`src/rtl/axi_lite_arbiter.sv`:
```
// -----------------------------------------------------------------------------
// axi_lite_arbiter
//
// Shares one AXI4-Lite slave port between two AXI4-Lite masters. Only one
// transaction (read or write) is in flight at a time. The masters are served
// round-robin. Within one master, a pending write goes ahead of a pending read.
//
// Ports (per-master vectors pack master 1 above master 0):
//   aclk, areset                  clock, asynchronous active-high reset
//   m_aw*/m_w*/m_b*/m_ar*/m_r*    master-side AXI4-Lite channels
//   s_aw*/s_w*/s_b*/s_ar*/s_r*    slave-side AXI4-Lite channels
//   grant                         one-hot owner of the slave port, 0 when idle
//   busy                          high while a transaction owns the slave port
// -----------------------------------------------------------------------------
module axi_lite_arbiter #(
    parameter int ADDR_WIDTH = 32,
    parameter int DATA_WIDTH = 32
) (
    input  logic                          aclk,
    input  logic                          areset,

    input  logic [2*ADDR_WIDTH-1:0]       m_awaddr,
    input  logic [1:0]                    m_awvalid,
    output logic [1:0]                    m_awready,
    input  logic [2*DATA_WIDTH-1:0]       m_wdata,
    input  logic [2*(DATA_WIDTH/8)-1:0]   m_wstrb,
    input  logic [1:0]                    m_wvalid,
    output logic [1:0]                    m_wready,
    output logic [3:0]                    m_bresp,
    output logic [1:0]                    m_bvalid,
    input  logic [1:0]                    m_bready,
    input  logic [2*ADDR_WIDTH-1:0]       m_araddr,
    input  logic [1:0]                    m_arvalid,
    output logic [1:0]                    m_arready,
    output logic [2*DATA_WIDTH-1:0]       m_rdata,
    output logic [3:0]                    m_rresp,
    output logic [1:0]                    m_rvalid,
    input  logic [1:0]                    m_rready,

    output logic [ADDR_WIDTH-1:0]         s_awaddr,
    output logic                          s_awvalid,
    input  logic                          s_awready,
    output logic [DATA_WIDTH-1:0]         s_wdata,
    output logic [DATA_WIDTH/8-1:0]       s_wstrb,
    output logic                          s_wvalid,
    input  logic                          s_wready,
    input  logic [1:0]                    s_bresp,
    input  logic                          s_bvalid,
    output logic                          s_bready,
    output logic [ADDR_WIDTH-1:0]         s_araddr,
    output logic                          s_arvalid,
    input  logic                          s_arready,
    input  logic [DATA_WIDTH-1:0]         s_rdata,
    input  logic [1:0]                    s_rresp,
    input  logic                          s_rvalid,
    output logic                          s_rready,

    output logic [1:0]                    grant,
    output logic                          busy
);

    typedef enum logic [2:0] {
        IDLE,
        WADDR,
        WRESP,
        RADDR,
        RDATA
    } state_t;

    state_t state_q, state_d;
    logic   g_q, g_d;
    logic   prio_q, prio_d;
    logic   awDone_q, awDone_d;
    logic   wDone_q, wDone_d;

    logic [1:0] wreq;
    logic [1:0] req;
    logic       reqSel;
    logic       awNow;
    logic       wNow;

    logic                    selAwready;
    logic                    selWready;
    logic                    selBvalid;
    logic [1:0]              selBresp;
    logic                    selArready;
    logic                    selRvalid;
    logic [DATA_WIDTH-1:0]   selRdata;
    logic [1:0]              selRresp;

    // A write only counts as a request once both its address and its data
    // are offered, so a master is never parked in WADDR waiting on itself.
    assign wreq = m_awvalid & m_wvalid;
    assign req  = wreq | m_arvalid;

    // State register. Reset abandons any in-flight transaction immediately.
    always_ff @(posedge aclk or posedge areset) begin
        if (areset) begin
            state_q  <= IDLE;
            g_q      <= 1'b0;
            prio_q   <= 1'b0;
            awDone_q <= 1'b0;
            wDone_q  <= 1'b0;
        end else begin
            state_q  <= state_d;
            g_q      <= g_d;
            prio_q   <= prio_d;
            awDone_q <= awDone_d;
            wDone_q  <= wDone_d;
        end
    end

    // Next-state logic: arbitration in IDLE, then walk the channel phases of
    // the granted transaction. Priority flips to the other master only when a
    // transaction actually completes.
    always_comb begin
        state_d  = state_q;
        g_d      = g_q;
        prio_d   = prio_q;
        awDone_d = awDone_q;
        wDone_d  = wDone_q;
        reqSel   = 1'b0;
        awNow    = awDone_q | (s_awvalid & s_awready);
        wNow     = wDone_q | (s_wvalid & s_wready);

        case (state_q)
            IDLE: begin
                if (req != 2'b00) begin
                    reqSel  = (req == 2'b11) ? prio_q : req[1];
                    g_d     = reqSel;
                    state_d = wreq[reqSel] ? WADDR : RADDR;
                end
            end
            WADDR: begin
                // AW and W may complete in either order or together; the done
                // flags keep each channel from being presented twice.
                if (awNow && wNow) begin
                    state_d  = WRESP;
                    awDone_d = 1'b0;
                    wDone_d  = 1'b0;
                end else begin
                    awDone_d = awNow;
                    wDone_d  = wNow;
                end
            end
            WRESP: begin
                if (s_bvalid && s_bready) begin
                    state_d = IDLE;
                    prio_d  = ~g_q;
                end
            end
            RADDR: begin
                if (s_arvalid && s_arready) begin
                    state_d = RDATA;
                end
            end
            RDATA: begin
                if (s_rvalid && s_rready) begin
                    state_d = IDLE;
                    prio_d  = ~g_q;
                end
            end
            default: state_d = IDLE;
        endcase
    end

    // Slave-side outputs and the granted master's return path. Only the
    // channels of the current phase are opened, so a stray B or R from the
    // slave outside its phase never reaches a master.
    always_comb begin
        busy       = (state_q != IDLE);
        grant      = busy ? (g_q ? 2'b10 : 2'b01) : 2'b00;

        s_awaddr   = '0;
        s_wdata    = '0;
        s_wstrb    = '0;
        s_araddr   = '0;
        s_awvalid  = 1'b0;
        s_wvalid   = 1'b0;
        s_bready   = 1'b0;
        s_arvalid  = 1'b0;
        s_rready   = 1'b0;

        selAwready = 1'b0;
        selWready  = 1'b0;
        selBvalid  = 1'b0;
        selBresp   = 2'b00;
        selArready = 1'b0;
        selRvalid  = 1'b0;
        selRdata   = '0;
        selRresp   = 2'b00;

        if (busy) begin
            s_awaddr = g_q ? m_awaddr[2*ADDR_WIDTH-1:ADDR_WIDTH] : m_awaddr[ADDR_WIDTH-1:0];
            s_wdata  = g_q ? m_wdata[2*DATA_WIDTH-1:DATA_WIDTH] : m_wdata[DATA_WIDTH-1:0];
            s_wstrb  = g_q ? m_wstrb[2*(DATA_WIDTH/8)-1:DATA_WIDTH/8] : m_wstrb[DATA_WIDTH/8-1:0];
            s_araddr = g_q ? m_araddr[2*ADDR_WIDTH-1:ADDR_WIDTH] : m_araddr[ADDR_WIDTH-1:0];
        end

        case (state_q)
            WADDR: begin
                s_awvalid  = m_awvalid[g_q] & ~awDone_q;
                s_wvalid   = m_wvalid[g_q] & ~wDone_q;
                selAwready = s_awready & ~awDone_q;
                selWready  = s_wready & ~wDone_q;
            end
            WRESP: begin
                s_bready  = m_bready[g_q];
                selBvalid = s_bvalid;
                selBresp  = s_bresp;
            end
            RADDR: begin
                s_arvalid  = m_arvalid[g_q];
                selArready = s_arready;
            end
            RDATA: begin
                s_rready  = m_rready[g_q];
                selRvalid = s_rvalid;
                selRdata  = s_rdata;
                selRresp  = s_rresp;
            end
            default: ;
        endcase
    end

    // Steer the return path to the granted master; the other master sees
    // zeros on every ready, valid, response and data lane.
    always_comb begin
        m_awready = {selAwready & g_q, selAwready & ~g_q};
        m_wready  = {selWready & g_q, selWready & ~g_q};
        m_bvalid  = {selBvalid & g_q, selBvalid & ~g_q};
        m_arready = {selArready & g_q, selArready & ~g_q};
        m_rvalid  = {selRvalid & g_q, selRvalid & ~g_q};
        m_bresp   = g_q ? {selBresp, 2'b00} : {2'b00, selBresp};
        m_rresp   = g_q ? {selRresp, 2'b00} : {2'b00, selRresp};
        m_rdata   = g_q ? {selRdata, {DATA_WIDTH{1'b0}}} : {{DATA_WIDTH{1'b0}}, selRdata};
    end

endmodule

```
`config.mk`:
```
export PLATFORM = ihp-sg13g2
export DESIGN_NAME = axi_lite_arbiter
export DESIGN_NICKNAME = d
export VERILOG_FILES = /design/src/rtl/axi_lite_arbiter.sv
export SDC_FILE = /design/constraint.sdc
export NUM_CORES = 1
export LEC_CHECK = 0
export BUFFER_PORTS_ARGS = -buffer_cell sg13g2_buf_2
export CELL_PAD_IN_SITES_DETAIL_PLACEMENT = 1
export CELL_PAD_IN_SITES_GLOBAL_PLACEMENT = 1
export CORE_MARGIN = 20
export CORE_UTILIZATION = 21
export DETAILED_ROUTE_END_ITERATION = 7
export PLACE_DENSITY = 0.86
export SLEW_MARGIN = 20
export SYNTH_ARGS = -nofsm -noshare
export SYNTH_HDL_FRONTEND = slang
export SYNTH_SLANG_ARGS = --single-unit
```
`constraint.sdc`:
```
create_clock -name aclk -period 2.7 [get_ports aclk]
set_input_delay 0.405 -clock aclk [delete_from_list [all_inputs] [get_ports aclk]]
set_output_delay 0.405 -clock aclk [all_outputs]
set_load 0.02 [all_outputs]
```
# == Word-level counts from Yosys, hierarchy flattened ==
# Index checks and enable logic that the tools add are counted.
# W data, S select, Z words.
# totals
latchBits,0
elab_cells,102
ramBits,0
input_bits,253
memories,0
out_inout_bits,190
mem_bits_ro,0
ff_bits,7
# op_classes
mul,0
order_cmp,2
shifts,0
mux,51
eq_ne,10
add_sub_neg,0
n_reduce_logical,11
n_div,0
bitwise,23
# ops
cell,count
$mux W32,7
$mux W64,1
$mux W1,27
$and A1 B1 Y1,16
$mux W4,4
$mux W3,5
$pmux W3 S5,1
$mux W2,5
$ne A2 B2 Y1 const B,5
$eq A3 B2 Y1 const B,2
$reduce_and A5 Y1,1
$logic_and A1 B1 Y1,4
$lt A1 B2 Y1 const B,2
$reduce_bool A2 Y1,2
$eq A3 B1 Y1 const B,1
$eq A3 B3 Y1 const B,1
$logic_not A3 Y1,1
$not A1 Y1,3
$reduce_and A3 Y1,1
$reduce_bool A3 Y1,1
$and A2 B2 Y2,1
$eq A2 B2 Y1 const B,1
$or A1 B1 Y1,2
$or A2 B2 Y2,1
other kinds (2),2

# == Depth between registers and ports, before layout ==
# Gate-level depths: netlist (run 1).
# logic_depth
ltp_word,9
mapped_depth,8
depth_no_buf,5

# == Least setup slack after synthesis (run 1) ==
# Ideal clock, no wire load.
# synth_timing
kind,reg2out
startpoint,register state_q[1]
endpoint,output m_rdata[33]
arrival_time_ns,0.858
path_stages_with_launch,9
required_time_ns,2.295
n_path_buf,4
path_slack_ns,1.437
cell_sequence,dfrbpq_1 -> buf_8 -> nor2_2 -> and2_1 -> buf_2 -> and2_1 -> buf_8 -> buf_8 -> and2_1
# synth_via
elab_chain_len,3
# synth_rtl
element,line_no,rtl
start: declaration,70,"state_t state_q, state_d;"
start signal: assignment,105,state_q <= state_d;
$eq A3 B3 Y1,200,case (state_q)
$mux W32,200,
$mux W64,236,"m_rdata = g_q ? {selRdata, {DATA_WIDTH{1'b0}}} : {{DATA_WIDTH{1'b0}}, selRdata};"
end: declaration,35,"output logic [2*DATA_WIDTH-1:0] m_rdata,"
# Every way passes these cells.

# == Final worst setup path (run 1) ==
# layout_timing
startpoint,register g_q
endpoint,output s_awaddr[15]
# layout_via
elab_chain_len,2
# layout_rtl
element,line_no,rtl
start: declaration,71,"logic g_q, g_d;"
start signal: assignment,106,g_q <= g_d;
$mux W32,194,s_awaddr = g_q ? m_awaddr[2*ADDR_WIDTH-1:ADDR_WIDTH] : m_awaddr[ADDR_WIDTH-1:0];
$mux W32,193,if (busy) begin
end: declaration,40,"output logic [ADDR_WIDTH-1:0] s_awaddr,"
# Every way passes these cells.

==> results of run 1 <==
-- kinds of logic after synthesis --
| group | Yosys count | synth area share (%) |
|---|---|---|
| flops | 7 | 7.176 |
| simple gates | 329 | 54.63 |
| mux | 6 | 2.430 |
| compound gates | 118 | 22.97 |
| buf+inv | 53 | 12.79 |
-- critical path, cell delays in order, from the launching register on --
cell,delay [ns]
dfrbpq_1,0.21
buf_1,0.21
buf_1,0.21
buf_1,0.19
buf_1,0.19
buf_1,0.19
nand2_1,0.08
a21oi_1,0.09
buf_2,0.13
-- path summary, 6_finish.rpt --
check	endpoint	start	depth (start not counted)	slack, ns
min in group asynchronous	state_q[0]$_DFFE_PP0P_	areset	2	0.65
worst min register to register	awDone_q$_DFFE_PP0P_	awDone_q$_DFFE_PP0P_	2	0.32
worst max register to register	state_q[1]$_DFFE_PP0P_	g_q$_DFFE_PP0P_	6	1.47
worst max-delay path	s_awaddr[15]	g_q$_DFFE_PP0P_	8	0.67
max in group asynchronous	awDone_q$_DFFE_PP0P_	areset	2	2.03
worst min-delay path	awDone_q$_DFFE_PP0P_	awDone_q$_DFFE_PP0P_	2	0.32
-- area by class of cell --
class	instances	area, µm²
inverter	5	32.66
clock buffer	3	70.76
multi-input combinational	453	3825
clock inverter	1	5.443
sequential	7	342.9
timing repair buffer	504	4462
fill	1947	13410
-- per-stage QoR --
stage	cells	setup WS, ns
3_5_place_dp	969	0.8001
5_1_grt	973	0.5212
6_report	973	0.6735
3_3_place_gp	969	0.8728
2_1_floorplan	513	1.437
4_1_cts	973	0.6543
-- layer usage --
| layer | up-vias | GRT usage [%] | wire [µm] |
|---|---|---|---|
| Metal1 | 2567 | - | - |
| Metal2 | 2170 | 24.40 | 14780 |
| Metal3 | 65 | 16.93 | 14260 |
| Metal4 | 0 | 0 | 452 |
| Metal5 | - | 0 | 0 |
-- synthesized netlist by cell type (all sizes together) (3+ instances only) --
cell type,number
a21oi,109
a21o,3
and3,5
mux2,6
and2,81
nor2,16
nor3,6
inv,5
o21ai,4
dfrbpq,7
nand2,211
buf,48
nand3,4
-- sequential cells by signal, indices dropped and copies added (netlist names) --
register / cells
awDone_q: 1
g_q: 1
prio_q: 1
state_q: 3
wDone_q: 1
-- where the power goes --
group | internal, mW | switching, mW
Sequential | 0.207 | 0.0332
Clock | 0.0826 | 0.0319
Combinational | 0.943 | 1.71
==> results by group, run 1 <==
Outcome
  – Status: completed

Floorplanning
  – Die height: 190.9 µm
  – Starting density of the core: 21.58%
  – Die area: 36,430 µm²
  – Overall die width: 190.9 µm
  – # IOs: 443
  – CORE AREA: 22,150 µm²
  – Row count: 39
  – N_taps: 0

Detailed routing
  – DRT antenna net count: 0
  – Vias: 4,802
  – WL per Instance: 30.31 µm
  – Iter 0 DRT Violations: 223
  – Drt via density: 4.935
  – WL final: 29,490 µm
  – DRT Pass-1 Iters: 4
  – DRC: 0

Worst setup path
  – CP arrival: 1.62 ns
  – CP Capture Type: output pin
  – Startpoint type of the worst setup path: flip-flop
  – WS Path Type: reg2out
  – Req. time, crit path: 2.30 ns
  – Crit-path max FO: 8

STA
  – Unrepaired setup endpoints after global routing: no
  – Max-Slew Margin vs Limit: 87.43%
  – Clock skew: 0.003484 ns
  – Min Tclk post-route: 2.026 ns
  – Fin Hold WS: 0.3157 ns
  – Setup TNS: 0 ns
  – Worst-Margin Slew: 0.3153 ns
  – Final-report hold violation count: 0
  – Max frequency: 493.5 MHz
  – Crit share post-route: 75.06%
  – Pins over their fanout limit: 0
  – Slew Viols, Final: 0
  – Setup-failing EPs final: 0

Synth
  – Prevailing post-synth register cell: dfrbpq_1
  – Yosys warns: 1
  – Synth area leader: nand2_1
  – Synthesized cell area: 4779 µm²
  – FF+latch count, synth: 7
  – Part of the Yosys area used for sequential elements: 7.176%
  – Synthesized net count: 766
  – Distinct cells, synth: 28
  – Top post-synthesis cells by area: nand2_1 (32%), a21oi_1 (20%), and2_1 (15%), dfrbpq_1 (7.2%), buf_8 (5.4%)
  – Synth top area share: 31.89%
  – Post-Synthesis Cells: 513
  – Avg Cell Area, Syn: 9.316 µm²

Cells and area
  – Share of cells above drive strength 1: 46.97%
  – Most common cell after layout, fill and taps aside: buf_2
  – Final Core Density: 39.45%
  – Final Net Count: 1,227
  – Design area: 8738 µm²
  – Most frequent cells in the layout: buf_2 (443), nand2_1 (210), a21oi_1 (107)
  – Antenna Cells: 0
  – Area grow syn2layout: 82.84%

GRT
  – Grt total ovfl: 0
  – All-Layer GR Usage: 10.13%
  – Initial antenna violation count: 0
  – Largest net degree at the start of global routing: 9
  – Global-route wire length before repair: 40,670 µm
  – Number of global-route vias before repair: 4,993

Placed design
  – # port buffers: 442
  – Dpl cell area: 8662 µm²
  – Final HPWL DP: 27,030 µm
  – GP Congestion: 0.6633

CTS
  – Postcts setup bufs: 0
  – Root Driver: buf_8
  – Sink Count: 7
  – Post-cts sizing count: 0
  – Max clock buf depth: 2
  – Worst skew pair latency: 0.12 ns
  – H-tree depth: 1
  – Clock slew at reported path FFs: 0.02 ns
  – CTS Buf Count: 3
  – CTS tree: done
  – CTS Hold Bufs: 0

Power and ir drop
  – PwrDens: 344.7 nW/µm²
  – P_leak: 767.7 nW
  – Total power: 3.012 mW
  – VDD IR max: 9.467 mV

Job
  – Max Cap Violations: 0

Min path
  – Min-Delay Path Class: reg2reg
No activity file was read; power rests on OpenSTA's default activity.
==> run 2: changes to the inputs <==
CORE_UTILIZATION = 20   (was 21)
PLACE_DENSITY = 0.83   (was 0.86)
clock period = 2 ns   (was 2.7 ns; I/O delays follow)
==> run 2 against run 1 <==
Against the previous run: clock skew down 0.0033 ns; critical endpoint is now s_araddr[4]; final area up 0.31%; global-route usage down 0.18 points.
==> results by group, run 2 (synthesis results as in run 1) <==
Detailed routing
  – DRC: 0
  – Iter 0 DRT Violations: 234
  – DRT antenna net count: 0
  – Vias: 4,777
  – Drt via density: 4.894
  – WL final: 29,850 µm
  – WL per Instance: 30.59 µm
  – DRT Pass-1 Iters: 4

GRT
  – Global-route wire length before repair: 41,730 µm
  – Largest net degree at the start of global routing: 9
  – All-Layer GR Usage: 9.952%
  – Grt total ovfl: 0
  – Number of global-route vias before repair: 4,990
  – Initial antenna violation count: 0

Cells and area
  – Final Core Density: 37.62%
  – Number of flip-flops in the largest register: 3
  – Most frequent cells in the layout: buf_2 (446), nand2_1 (210), a21oi_1 (107)
  – Antenna Cells: 0
  – Most common cell after layout, fill and taps aside: buf_2
  – Final Net Count: 1,230
  – Share of cells above drive strength 1: 47.13%
  – Design area: 8765 µm²
  – Area grow syn2layout: 83.41%
  – Most flops, register: state_q

CTS
  – CTS tree: done
  – Max clock buf depth: 2
  – Clock slew at reported path FFs: 0.02 ns
  – CTS Buf Count: 3
  – Worst skew pair latency: 0.12 ns
  – Root Driver: buf_8
  – H-tree depth: 1
  – CTS Hold Bufs: 0
  – Postcts setup bufs: 0
  – Sink Count: 7
  – Post-cts sizing count: 0

Job
  – Max Cap Violations: 0

Outcome
  – Status: completed

Worst setup path
  – Crit-path max FO: 8
  – R2R Path End: g_q$_DFFE_PP0P_
  – Req. time, crit path: 1.70 ns
  – Register-to-register setup slack: 0.58 ns
  – CP arrival: 1.40 ns
  – WS Path Type: reg2out
  – Reg-to-reg critical path startpoint: state_q[1]$_DFFE_PP0P_
  – CP Capture Type: output pin
  – Reg2Reg Depth: 7
  – Startpoint type of the worst setup path: flip-flop

Power and ir drop
  – P_leak: 843.8 nW
  – Total power: 4.103 mW
  – PwrDens: 468.0 nW/µm²
  – VDD IR max: 14.00 mV

STA
  – Fin worst setup slack: 0.3033 ns
  – Worst-Margin Slew: 0.2635 ns
  – Pins over their fanout limit: 0
  – Max-Slew Margin vs Limit: 89.49%
  – Setup-failing EPs final: 0
  – Crit share post-route: 84.84%
  – Unrepaired setup endpoints after global routing: no
  – Setup TNS: 0 ns
  – Final-report hold violation count: 0
  – Min Tclk post-route: 1.697 ns
  – Clock skew: 0.0001477 ns
  – Max frequency: 589.4 MHz
  – Slew Viols, Final: 0

Placed design
  – Final HPWL DP: 27,480 µm
  – Worst slack, placed: 0.3891 ns
  – Dpl cell area: 8689 µm²
  – # port buffers: 442
  – GP Congestion: 0.6700

Floorplanning
  – # IOs: 443
  – Die area: 37,860 µm²
  – CORE AREA: 23,300 µm²
  – Die height: 194.6 µm
  – Row count: 40
  – Starting density of the core: 20.51%
  – Overall die width: 194.6 µm
  – N_taps: 0

Min path
  – Worst Hold Depth: 2
  – Min-Delay Path Class: reg2reg
  – HP Start: wDone_q$_DFFE_PP0P_
  – Hold Path Sink: wDone_q$_DFFE_PP0P_
[run 2: cell count changes in the layout (fill, tap and decap cells not counted), sizes merged]
cell,change
buf,+3
[run 2: layer usage]
layer / share of wire (%) / track usage [%] / wire [µm]
Metal5: 0 / 0 / 0
Metal4: 1.4 / 0 / 414
Metal3: 48 / 16.86 / 14250
Metal2: 51 / 23.67 / 15190
[run 2: how the worst max path moves through the flow]
stage	from	end	slack, ns	cells after the start
after floorplan	state_q[1]$_DFFE_PP0P_	m_rdata[33]	0.84	8
after CTS	state_q[1]$_DFFE_PP0P_	s_araddr[4]	0.25	6
after global placement	state_q[1]$_DFFE_PP0P_	s_araddr[4]	0.43	6
after detailed placement	state_q[1]$_DFFE_PP0P_	s_araddr[4]	0.39	6
final	state_q[1]$_DFFE_PP0P_	s_araddr[4]	0.30	6
after global routing	state_q[1]$_DFFE_PP0P_	s_araddr[4]	0.14	6
[run 2: power breakdown]
group,internal (mW),switching [mW]
Sequential,0.280,0.0563
Combinational,1.29,2.32
Clock,0.112,0.0438
Total,1.68,2.42
[run 2: cell type report]
type / count / area, µm²
Sequential cell: 7 / 342.9
Timing Repair Buffer: 507 / 4489
Inverter: 5 / 32.66
Fill cell: 2025 / 14530
Multi-Input combinational cell: 453 / 3825
Clock inverter: 1 / 5.443
Clock buffer: 3 / 70.76
[run 2: worst max-delay path: stages (launching register included)]
cell and delay [ns]:
dfrbpq_1 0.23, nor3_1 0.26, buf_1 0.22, buf_2 0.16
buf_1 0.19, a21oi_1 0.09, buf_2 0.12
[run 2: through the flow]
stage / hold WS (ns) / cells
4_1_cts: 0.3154 / 976
3_3_place_gp: 0.3043 / 972
2_1_floorplan: 0.2868 / 513
5_1_grt: 0.3469 / 976
3_5_place_dp: 0.3087 / 972
6_report: 0.3094 / 976
==> run 3: changes to the inputs <==
ABC_AREA = 1   (was not set)
CORE_UTILIZATION = 19   (was 20)
PLACE_DENSITY = 0.82   (was 0.83)
clock period = 1.6 ns   (was 2 ns; I/O delays follow)
==> run 3 against run 2 <==
Against the previous run: clock power increased by 27%; setup slack got worse by 0.21 ns; area after synthesis decreased by 1.7%; critical path type unchanged; routed wire length increased by 0.77%.
==> results by group, run 3 <==
Synth
  – Top post-synthesis cells by area: nand2_1 (21%), o21ai_1 (20%), inv_1 (18%), nor3_1 (16%), dfrbpq_1 (7.3%)
  – Top-count cell post-synth: inv_1
  – Synthesized net count: 812
  – Part of the Yosys area used for sequential elements: 7.303%
  – Yosys warns: 1
  – Synth top area share: 20.87%
  – Avg Cell Area, Syn: 8.400 µm²
  – Synthesized cell area: 4696 µm²
  – Distinct cells, synth: 21
  – Synth area leader: nand2_1
  – FF+latch count, synth: 7
  – Synth top cells by count: inv_1 (155), nand2_1 (135), o21ai_1 (105)
  – Post-Synthesis Cells: 559
  – Prevailing post-synth register cell: dfrbpq_1

Job
  – Max Cap Violations: 0

Detailed routing
  – Iter 0 DRT Violations: 203
  – Vias: 4,871
  – DRT Pass-1 Iters: 4
  – WL final: 30,080 µm
  – DRT antenna net count: 0
  – WL per Instance: 28.87 µm
  – Drt via density: 4.675
  – DRC: 0

Floorplanning
  – Row count: 40
  – Die height: 197.2 µm
  – # IOs: 443
  – Die area: 38,890 µm²
  – CORE AREA: 23,730 µm²
  – Overall die width: 197.2 µm
  – N_taps: 0
  – Starting density of the core: 19.79%

Worst setup path
  – Worst path cell trace: buf_2 -> inv_16 -> buf_1 -> buf_2 -> buf_1 -> nor3_1 -> buf_2
  – CP arrival: 1.27 ns
  – CP max stage cell: dfrbpq_1
  – Req. time, crit path: 1.36 ns
  – Reg2Reg Depth: 11
  – Crit-path max cell delay: 0.20 ns
  – CP dominant cell by count: buf_2
  – WS Path Type: reg2out
  – Startpoint type of the worst setup path: flip-flop
  – Crit-path max FO: 8
  – CP Capture Type: output pin

CTS
  – CTS Buf Count: 3
  – Worst skew pair latency: 0.12 ns
  – Max clock buf depth: 2
  – CTS tree: done
  – Clock slew at reported path FFs: 0.02 ns
  – Root Driver: buf_8
  – CTS Hold Bufs: 0
  – H-tree depth: 1
  – Sink Count: 7

GRT
  – Number of global-route vias before repair: 5,098
  – Global-route wire length before repair: 41,690 µm
  – Most used routing layer in global routing: Metal2
  – All-Layer GR Usage: 9.755%
  – Grt total ovfl: 0
  – Metal4 Usage GRT: 0%
  – Metal2 Track Usage GR: 21.63%
  – Metal3 Resource Use GR: 17.75%
  – Largest net degree at the start of global routing: 9
  – Initial antenna violation count: 0

STA
  – Min Tclk post-route: 1.505 ns
  – Setup TNS: 0 ns
  – Crit share post-route: 94.08%
  – Clock skew: 0.001298 ns
  – Max frequency: 664.4 MHz
  – Fin Hold WS: 0.2973 ns
  – Pins over their fanout limit: 0
  – Slew Viols, Final: 0
  – Final-report hold violation count: 0
  – Worst-Margin Slew: 0.2646 ns
  – Max-Slew Margin vs Limit: 89.45%
  – Setup-failing EPs final: 0
  – Unrepaired setup endpoints after global routing: no

Cells and area
  – Final Net Count: 1,296
  – Antenna Cells: 0
  – Fin cells: 1,042
  – Area grow syn2layout: 95.75%
  – Most common cell after layout, fill and taps aside: buf_2
  – Design area: 9192 µm²
  – Number of fill cells: 2,095
  – Number of flip-flops in the largest register: 3
  – Share of cells above drive strength 1: 47.31%
  – Most flops, register: state_q
  – Most frequent cells in the layout: buf_2 (456), inv_1 (154), nand2_1 (135)

Outcome
  – Status: completed

Placed design
  – Placed insts: 1,037
  – GP Congestion: 0.6751
  – Dpl cell area: 9079 µm²
  – # port buffers: 442
  – Final HPWL DP: 27,830 µm

Power and ir drop
  – PwrDens: 638.7 nW/µm²
  – P_leak: 840.1 nW
  – VDD IR max: 9.916 mV

Min path
  – Worst Hold Depth: 2
  – Min-Delay Path Class: reg2reg
run 3: changes by cell type in the layout (fill, tap and decap cells not counted), sizes merged, moves of 2 or more:
cell   delta
mux2      -6
nor3     +79
a21oi   -103
nor2      -6
and3      -5
nor2b     +2
inv     +153
o21ai   +101
and2     -79
a21o      -3
buf      +11
nand2    -74
nand4     -2
run 3: cells by family after synthesis:
| family | count (synthesis) | share of synthesized area [%] |
|---|---|---|
| compound gates | 112 | 21.91 |
| buf+inv | 197 | 28.75 |
| flops | 7 | 7.303 |
| simple gates | 243 | 42.04 |
run 3: final cells by class:
cell class	instances	area [µm²]	area share, %
Sequential cell	7	342.9	3.731
Clock buffer	3	70.76	0.7698
Inverter	158	903.6	9.830
Timing Repair Buffer	518	4863	52.90
Multi-Input combinational cell	355	3006	32.71
Clock inverter	1	5.443	0.05922
run 3: worst max-delay path, delay by kind of cell, from the launching register on:
kind,cells,cell delay [ns]
buffers and inverters,6,0.79
DFF,1,0.20
and+or+nand+nor,1,0.14
run 3: what timing repair did:
item,CTS,global route
endpoints found under the setup margin,2,105
resized for setup,1,10
pin swaps,0,1
setup buffers,0,1
run 3: metrics by stage:
step / setup slack [ns] / power (mW) / utilization (%)
after floorplan: 0.4066 / 3.225 / -
after global placement: 0.1634 / 5.599 / 38.26
after detailed placement: 0.1339 / 5.681 / 38.26
after CTS: 0.009815 / 5.899 / 38.59
after global routing: 0.006030 / 6.338 / 38.73
final: 0.09479 / 5.870 / 38.73
run 3: worst paths after layout:
kind	startpoint	end	slack, ns
min	awDone_q$_DFFE_PP0P_	awDone_q$_DFFE_PP0P_	0.30
max	g_q$_DFFE_PP0P_	m_rdata[47]	0.09
min reg2reg	awDone_q$_DFFE_PP0P_	awDone_q$_DFFE_PP0P_	0.30
max in group asynchronous	areset	state_q[2]$_DFFE_PP0P_	1.08
min in group asynchronous	areset	state_q[0]$_DFFE_PP0P_	0.50
max reg2reg	g_q$_DFFE_PP0P_	state_q[0]$_DFFE_PP0P_	0.23
run 3: metal layers:
metal	wire length, µm	part of all wire, %	up-vias
Metal5	0	0	-
Metal4	325	1.1	0
Metal3	15660	52	42
Metal2	14100	47	2166
Metal1	-	-	2663
run 3: power by group:
group	switching, mW	internal, mW	total (mW)
Sequential	0.0258	0.347	0.372
Combinational	3.25	2.05	5.30
Clock	0.0577	0.140	0.198
Total	3.33	2.54	5.87
